<file path="src/rtl/uart_rx_core_if.sv">
`default_nettype none
// ============================================================================
// uart_rx_core_if : serial line and byte handshake between the UART receiver
//                   and its consumer. frm_err exists only with UART_RX_FRM_ERR_EN.
// Revision        : 1.0  initial release
// ============================================================================
interface uart_rx_core_if;
    logic       RX;
    logic       clr_rdy;
    logic [7:0] rx_data;
    logic       rdy;
`ifdef UART_RX_FRM_ERR_EN
    logic       frm_err;

    modport master (output RX, output clr_rdy, input rx_data, input rdy, input frm_err);
    modport slave  (input RX, input clr_rdy, output rx_data, output rdy, output frm_err);
`else
    modport master (output RX, output clr_rdy, input rx_data, input rdy);
    modport slave  (input RX, input clr_rdy, output rx_data, output rdy);
`endif
endinterface
`default_nettype wire

</file>
<file path="src/rtl/uart_rx_core.sv">
`default_nettype none
// ============================================================================
// uart_rx_core : 8N1 UART receiver; recovers one byte per frame, flags it on rdy.
// Config macro : UART_RX_FRM_ERR_EN adds frm_err (stop bit sampled low).
// Revision     : 1.0  initial release
// ============================================================================
module uart_rx_core #(
    parameter int BAUD_CNT  = 2604,
    parameter int HALF_BAUD = 1302
) (
    input wire logic      clk,
    input wire logic      rst_n,
    uart_rx_core_if.slave bus
);

    localparam logic [0:0]  IDLE      = 1'b0;
    localparam logic [0:0]  RCV       = 1'b1;
    localparam logic [11:0] BAUD_LOAD = 12'(BAUD_CNT);
    localparam logic [11:0] HALF_LOAD = 12'(HALF_BAUD);

    logic        rx_ff1;
    logic        rx_sync;
    logic [0:0]  state;
    logic [0:0]  next_state;
    logic [11:0] baud_cnt;
    logic [3:0]  bit_cnt;
    logic [8:0]  shft;
    logic        rdy_q;
    logic        start;
    logic        shift;
    logic        set_rdy;

    always_ff @(posedge clk) begin
        if (!rst_n) begin
            rx_ff1  <= 1'b1;
            rx_sync <= 1'b1;
        end else begin
            rx_ff1  <= bus.RX;
            rx_sync <= rx_ff1;
        end
    end

    always_comb begin
        start      = 1'b0;
        set_rdy    = 1'b0;
        next_state = state;
        shift      = (state == RCV) && (baud_cnt == 12'd0);
        case (state)
            IDLE: begin
                if (!rx_sync) begin
                    start      = 1'b1;
                    next_state = RCV;
                end
            end
            RCV: begin
                // Tenth sample is the stop bit: frame done.
                if (shift && (bit_cnt == 4'd9)) begin
                    set_rdy    = 1'b1;
                    next_state = IDLE;
                end
            end
            default: next_state = IDLE;
        endcase
    end

    always_ff @(posedge clk) begin
        if (!rst_n) begin
            state    <= IDLE;
            baud_cnt <= 12'd0;
            bit_cnt  <= 4'd0;
            shft     <= 9'h000;
        end else begin
            state <= next_state;
            if (start) begin
                baud_cnt <= HALF_LOAD;
                bit_cnt  <= 4'd0;
            end else if (shift) begin
                baud_cnt <= BAUD_LOAD;
                bit_cnt  <= bit_cnt + 4'd1;
            end else if (state == RCV) begin
                baud_cnt <= baud_cnt - 12'd1;
            end
            if (shift) begin
                shft <= {rx_sync, shft[8:1]};
            end
        end
    end

    // A new start wins over set_rdy, which in turn wins over the consumer's clear.
    always_ff @(posedge clk) begin
        if (!rst_n) begin
            rdy_q <= 1'b0;
        end else if (start) begin
            rdy_q <= 1'b0;
        end else if (set_rdy) begin
            rdy_q <= 1'b1;
        end else if (bus.clr_rdy) begin
            rdy_q <= 1'b0;
        end
    end

`ifdef UART_RX_FRM_ERR_EN
    logic frm_err_q;

    always_ff @(posedge clk) begin
        if (!rst_n) begin
            frm_err_q <= 1'b0;
        end else if (start) begin
            frm_err_q <= 1'b0;
        end else if (set_rdy) begin
            frm_err_q <= ~rx_sync;
        end
    end

    assign bus.frm_err = frm_err_q;
`endif

    assign bus.rx_data = shft[7:0];
    assign bus.rdy     = rdy_q;

endmodule
`default_nettype wire

</file>
<file path="src/flat_wrapper.sv">
// flat-port wrapper written by rule: the top's interface ports become plain ports
module uart_rx_core_flat 
#(
    parameter int BAUD_CNT  = 2604,
    parameter int HALF_BAUD = 1302
)
  (clk, rst_n, bus_RX, bus_clr_rdy, bus_rx_data, bus_rdy);
  uart_rx_core_if bus_i ();
  input wire logic clk;
  input wire logic rst_n;
  input wire logic [$bits(bus_i.RX)-1:0] bus_RX;
  input wire logic [$bits(bus_i.clr_rdy)-1:0] bus_clr_rdy;
  output wire logic [$bits(bus_i.rx_data)-1:0] bus_rx_data;
  output wire logic [$bits(bus_i.rdy)-1:0] bus_rdy;
  assign bus_i.RX = bus_RX;
  assign bus_i.clr_rdy = bus_clr_rdy;
  assign bus_rx_data = bus_i.rx_data;
  assign bus_rdy = bus_i.rdy;
  uart_rx_core #(.BAUD_CNT(BAUD_CNT), .HALF_BAUD(HALF_BAUD)) u_core (.clk(clk), .rst_n(rst_n), .bus(bus_i));
endmodule
</file>
<file path="config.mk">
export PLATFORM = asap7
export DESIGN_NAME = uart_rx_core_flat
export DESIGN_NICKNAME = d
export VERILOG_FILES = /design/src/rtl/uart_rx_core_if.sv /design/src/rtl/uart_rx_core.sv /design/src/flat_wrapper.sv
export SDC_FILE = /design/constraint.sdc
export NUM_CORES = 1
export LEC_CHECK = 0
export BUFFER_PORTS_ARGS = -buffer_cell BUFx2_ASAP7_75t_R
export CAP_MARGIN = 20
export CORE_UTILIZATION = 53
export CORNER = BC
export DETAILED_ROUTE_END_ITERATION = 7
export PLACE_DENSITY = 0.78
export SYNTH_ARGS = -nofsm -noshare
export SYNTH_HDL_FRONTEND = slang
export SYNTH_SLANG_ARGS = --single-unit
export TNS_END_PERCENT = 20
</file>
<file path="constraint.sdc">
# times in ps, capacitances in fF
create_clock -name clk -period 170 [get_ports clk]
set_input_delay 34 -clock clk [delete_from_list [all_inputs] [get_ports clk]]
set_output_delay 34 -clock clk [all_outputs]
set_load 1 [all_outputs]
</file>
==> flow_metrics.py <==
metrics = {
    "outcome": {
        "outcome": "finished clean",
    },
    "yosys": {
        "synth-simple-area-share_pct": 24.17,
        "synth_seq_area_share_pct": 40.76,
        "synth_common_cells": "29 x DFFHQNx1, 21 x INVx1, 13 x BUFx2, 13 x OA211x2, 13 x OA21x2",
        "yosys.area.top_type": "DFFHQNx1",
        "synth_compound_area_share_pct": 16.02,
        "yosys.cell_count.top_type": "DFFHQNx1",
        "yosysTopAreaCellShare_pct": 40.76,
        "synthXorXnorAreaFrac_pct": 6.957,
        "synth_comb_area_leader": "simple AND/OR/NAND/NOR gates",
        "synth_flop_cell": "DFFHQNx1",
        "syn_area_per_cell_um2": 0.1321,
        "netlist_top_cells_area": "DFFHQNx1 41%, OA211x2 7.3%, XNOR2x2 7.0%",
        "synth_nets": 161,
        "async_flop_share_pct": 0,
        "mappedNetlistArea_um2": 20.75,
        "ys_seq_elements": 29,
        "netlist_instances": 157,
        "synth_cell_types": 24,
        "synth_adder_area_share_pct": 0,
        "yosysWarningCount": 1,
    },
    "route": {
        "ant_nets": 0,
        "firstDrtPassIters": 2,
        "via_count": 1395,
        "drt-initial-drc-count": 11,
        "wl_per_cell_um": 1.482,
        "vias_per_cell": 6.173,
        "totalWireLength_um": 335,
        "route.detailed.drc": 0,
    },
    "power_and_ir_drop": {
        "power_mw": 0.6288,
        "cellPowerDensity_mw_per_mm2": 25560,
        "p_leak_nw": 18.19,
        "peakVddDrop_mv": 7.012,
    },
    "critical_path": {
        "crit_type": "reg -> reg",
        "crit_path_start_kind": "flop",
        "worstPathArrival_ps": 197,
        "cp.required_ps": 198,
        "worstPathMaxFanout": 6,
        "end_kind": "flop",
    },
    "floorplanning": {
        "die_y_um": 8.256,
        "design.die.area_um2": 68.16,
        "fp.coreArea_um2": 36.89,
        "start_util_pct": 56.24,
        "die_w_um": 8.256,
        "rows": 22,
        "io_pins": 13,
    },
    "grt": {
        "grt_pass1_wl_um": 551,
        "grt_pass1_vias": 1299,
        "grt_overflow_total": 0,
        "grt_use_total_pct": 6.382,
        "grt_max_degree": 17,
    },
    "clock_network": {
        "cts_tree": "done",
        "cts.sinks": 29,
        "cts.path.max_buffers": 2,
        "cts-root-buf": "BUFx2",
        "numCtsBuffers": 5,
        "clk_latency_ps": 36,
        "cts_max_level": 2,
        "cts.clk_slew.worst_paths_ps": 19,
    },
    "worst_hold_path": {
        "min_path_type": "in -> reg",
    },
    "sta": {
        "setup_viol": 0,
        "worst_pin_slew_ps": 63.62,
        "period_share_pct": 99.22,
        "max_slew_margin_pct": 80.12,
        "period_needed_ps": 168.7,
        "hold_viol": 0,
        "maxSlewViolCount": 0,
        "rsz0062_at_grt": "true",
        "fmax_mhz": 5929,
        "hold_ws_ps": 11.11,
        "skew_ps": 2.963,
        "final.setup.worst_slack_ps": 1.329,
    },
    "finish": {
        "fill_cells": 188,
        "fin_nets": 186,
        "multiInputGateArea_um2": 10.15,
        "area_delta_synth_final_pct": 18.55,
        "layout.area.seq_um2": 8.456,
        "drive_gt1_share_pct": 58.24,
        "diodes": 0,
    },
    "placement": {
        "finalWeightedCongestion": 0.4975,
        "dpl_worst_slack_ps": -3.741,
        "hpwlAfterDp_um": 243.8,
        "port_buffers": 12,
    },
    "flow_run": {
        "max_cap_viol_count": 0,
    },
}
-- cell families after synthesis --
logic type      count (synthesis)
simple gates                   51
buf+inv                        38
compound gates                 30
flops                          29
xor+xnor                        9
-- flip-flops by register name, indices dropped and copies added, names as in the netlist --
signal,flops
u_core.bus.rdy,1
u_core.bit_cnt,4
u_core.shft,9
u_core.state,1
u_core.rx_ff1,1
u_core.rx_sync,1
u_core.baud_cnt,12
-- layer usage --
layer  vias to the layer above  wire [um]  part of all wire (%)  global-route usage (%)
M7                           -          0                     0                       0
M6                           0          0                     0                       0
M5                           0         11                   3.3                   1.997
M4                          18         21                   6.3                   2.088
M3                          63        166                    50                   13.78
M2                         750        136                    41                   12.99
M1                         564          -                     -                       -
-- worst paths after layout --
kind	to	cells after the start	start	slack, ps
setup / recovery	u_core.bus.rdy	5	u_core.baud_cnt[3]	1
hold / removal	u_core.rx_ff1	2	bus_RX	11
setup reg to reg	u_core.bus.rdy	5	u_core.baud_cnt[3]	1
hold reg to reg	u_core.rx_sync	1	u_core.rx_ff1	32
-- metrics by stage --
| stage | instances | setup TNS, ps | area [um^2] | util [%] |
|---|---|---|---|---|
| final | 226 | 0 | 24.60 | 66.68 |
| after detailed placement | 216 | -12.59 | 23.36 | 63.32 |
| after global placement | 216 | -4.828 | 23.36 | 63.32 |
| after CTS | 224 | 0 | 24.00 | 65.06 |
| after global routing | 226 | -7.006 | 24.60 | 66.68 |
| after floorplan | 157 | -178.5 | 20.75 | - |
-- critical path: stages, from the launching register on --
cell	delay, ps
DFFHQNx1	42
AND4x2	33
AND4x2	36
BUFx6f	19
AO22x2	16
AND2x2	14
-- power by group --
group / internal [mW] / total (mW) / switching [mW]
combinational: 0.107 / 0.192 / 0.0849
clock: 0.0611 / 0.145 / 0.0838
sequential: 0.282 / 0.292 / 0.00934
total: 0.451 / 0.629 / 0.178
-- what timing repair did --
action | in CTS | in global routing
resized for setup | 0 | 4
hold endpoints to repair | 0 | 0
pin swaps | 0 | 3
endpoints found under the setup margin | 3 | 7
hold buffers | 0 | 0
setup buffers | 1 | 2
-- cell usage in the layout, fill, tap and decap left out, types with 2 or more instances in the layout --
cell type / count
DFFHQNx1: 29
INVx1: 21
BUFx2: 18
BUFx3: 17
OA21x2: 13
OA211x2: 13
AND4x2: 9
XNOR2x2: 9
AND2x2: 9
NOR2x1: 7
AND3x1: 6
BUFx6f: 5
NAND2x1: 4
OR2x2: 4
OR2x4: 4
OR3x1: 3
AOI21x1: 2
AND5x2: 2
-- final cells by class --
cell class / count / area share, %
clock buffer: 7 / 2.253
inverter: 22 / 4.327
multi-input combinational: 90 / 41.26
sequential: 29 / 34.38
tap: 44 / 5.216
timing repair buffer: 34 / 12.57
No activity file was read; power rests on OpenSTA's default activity.
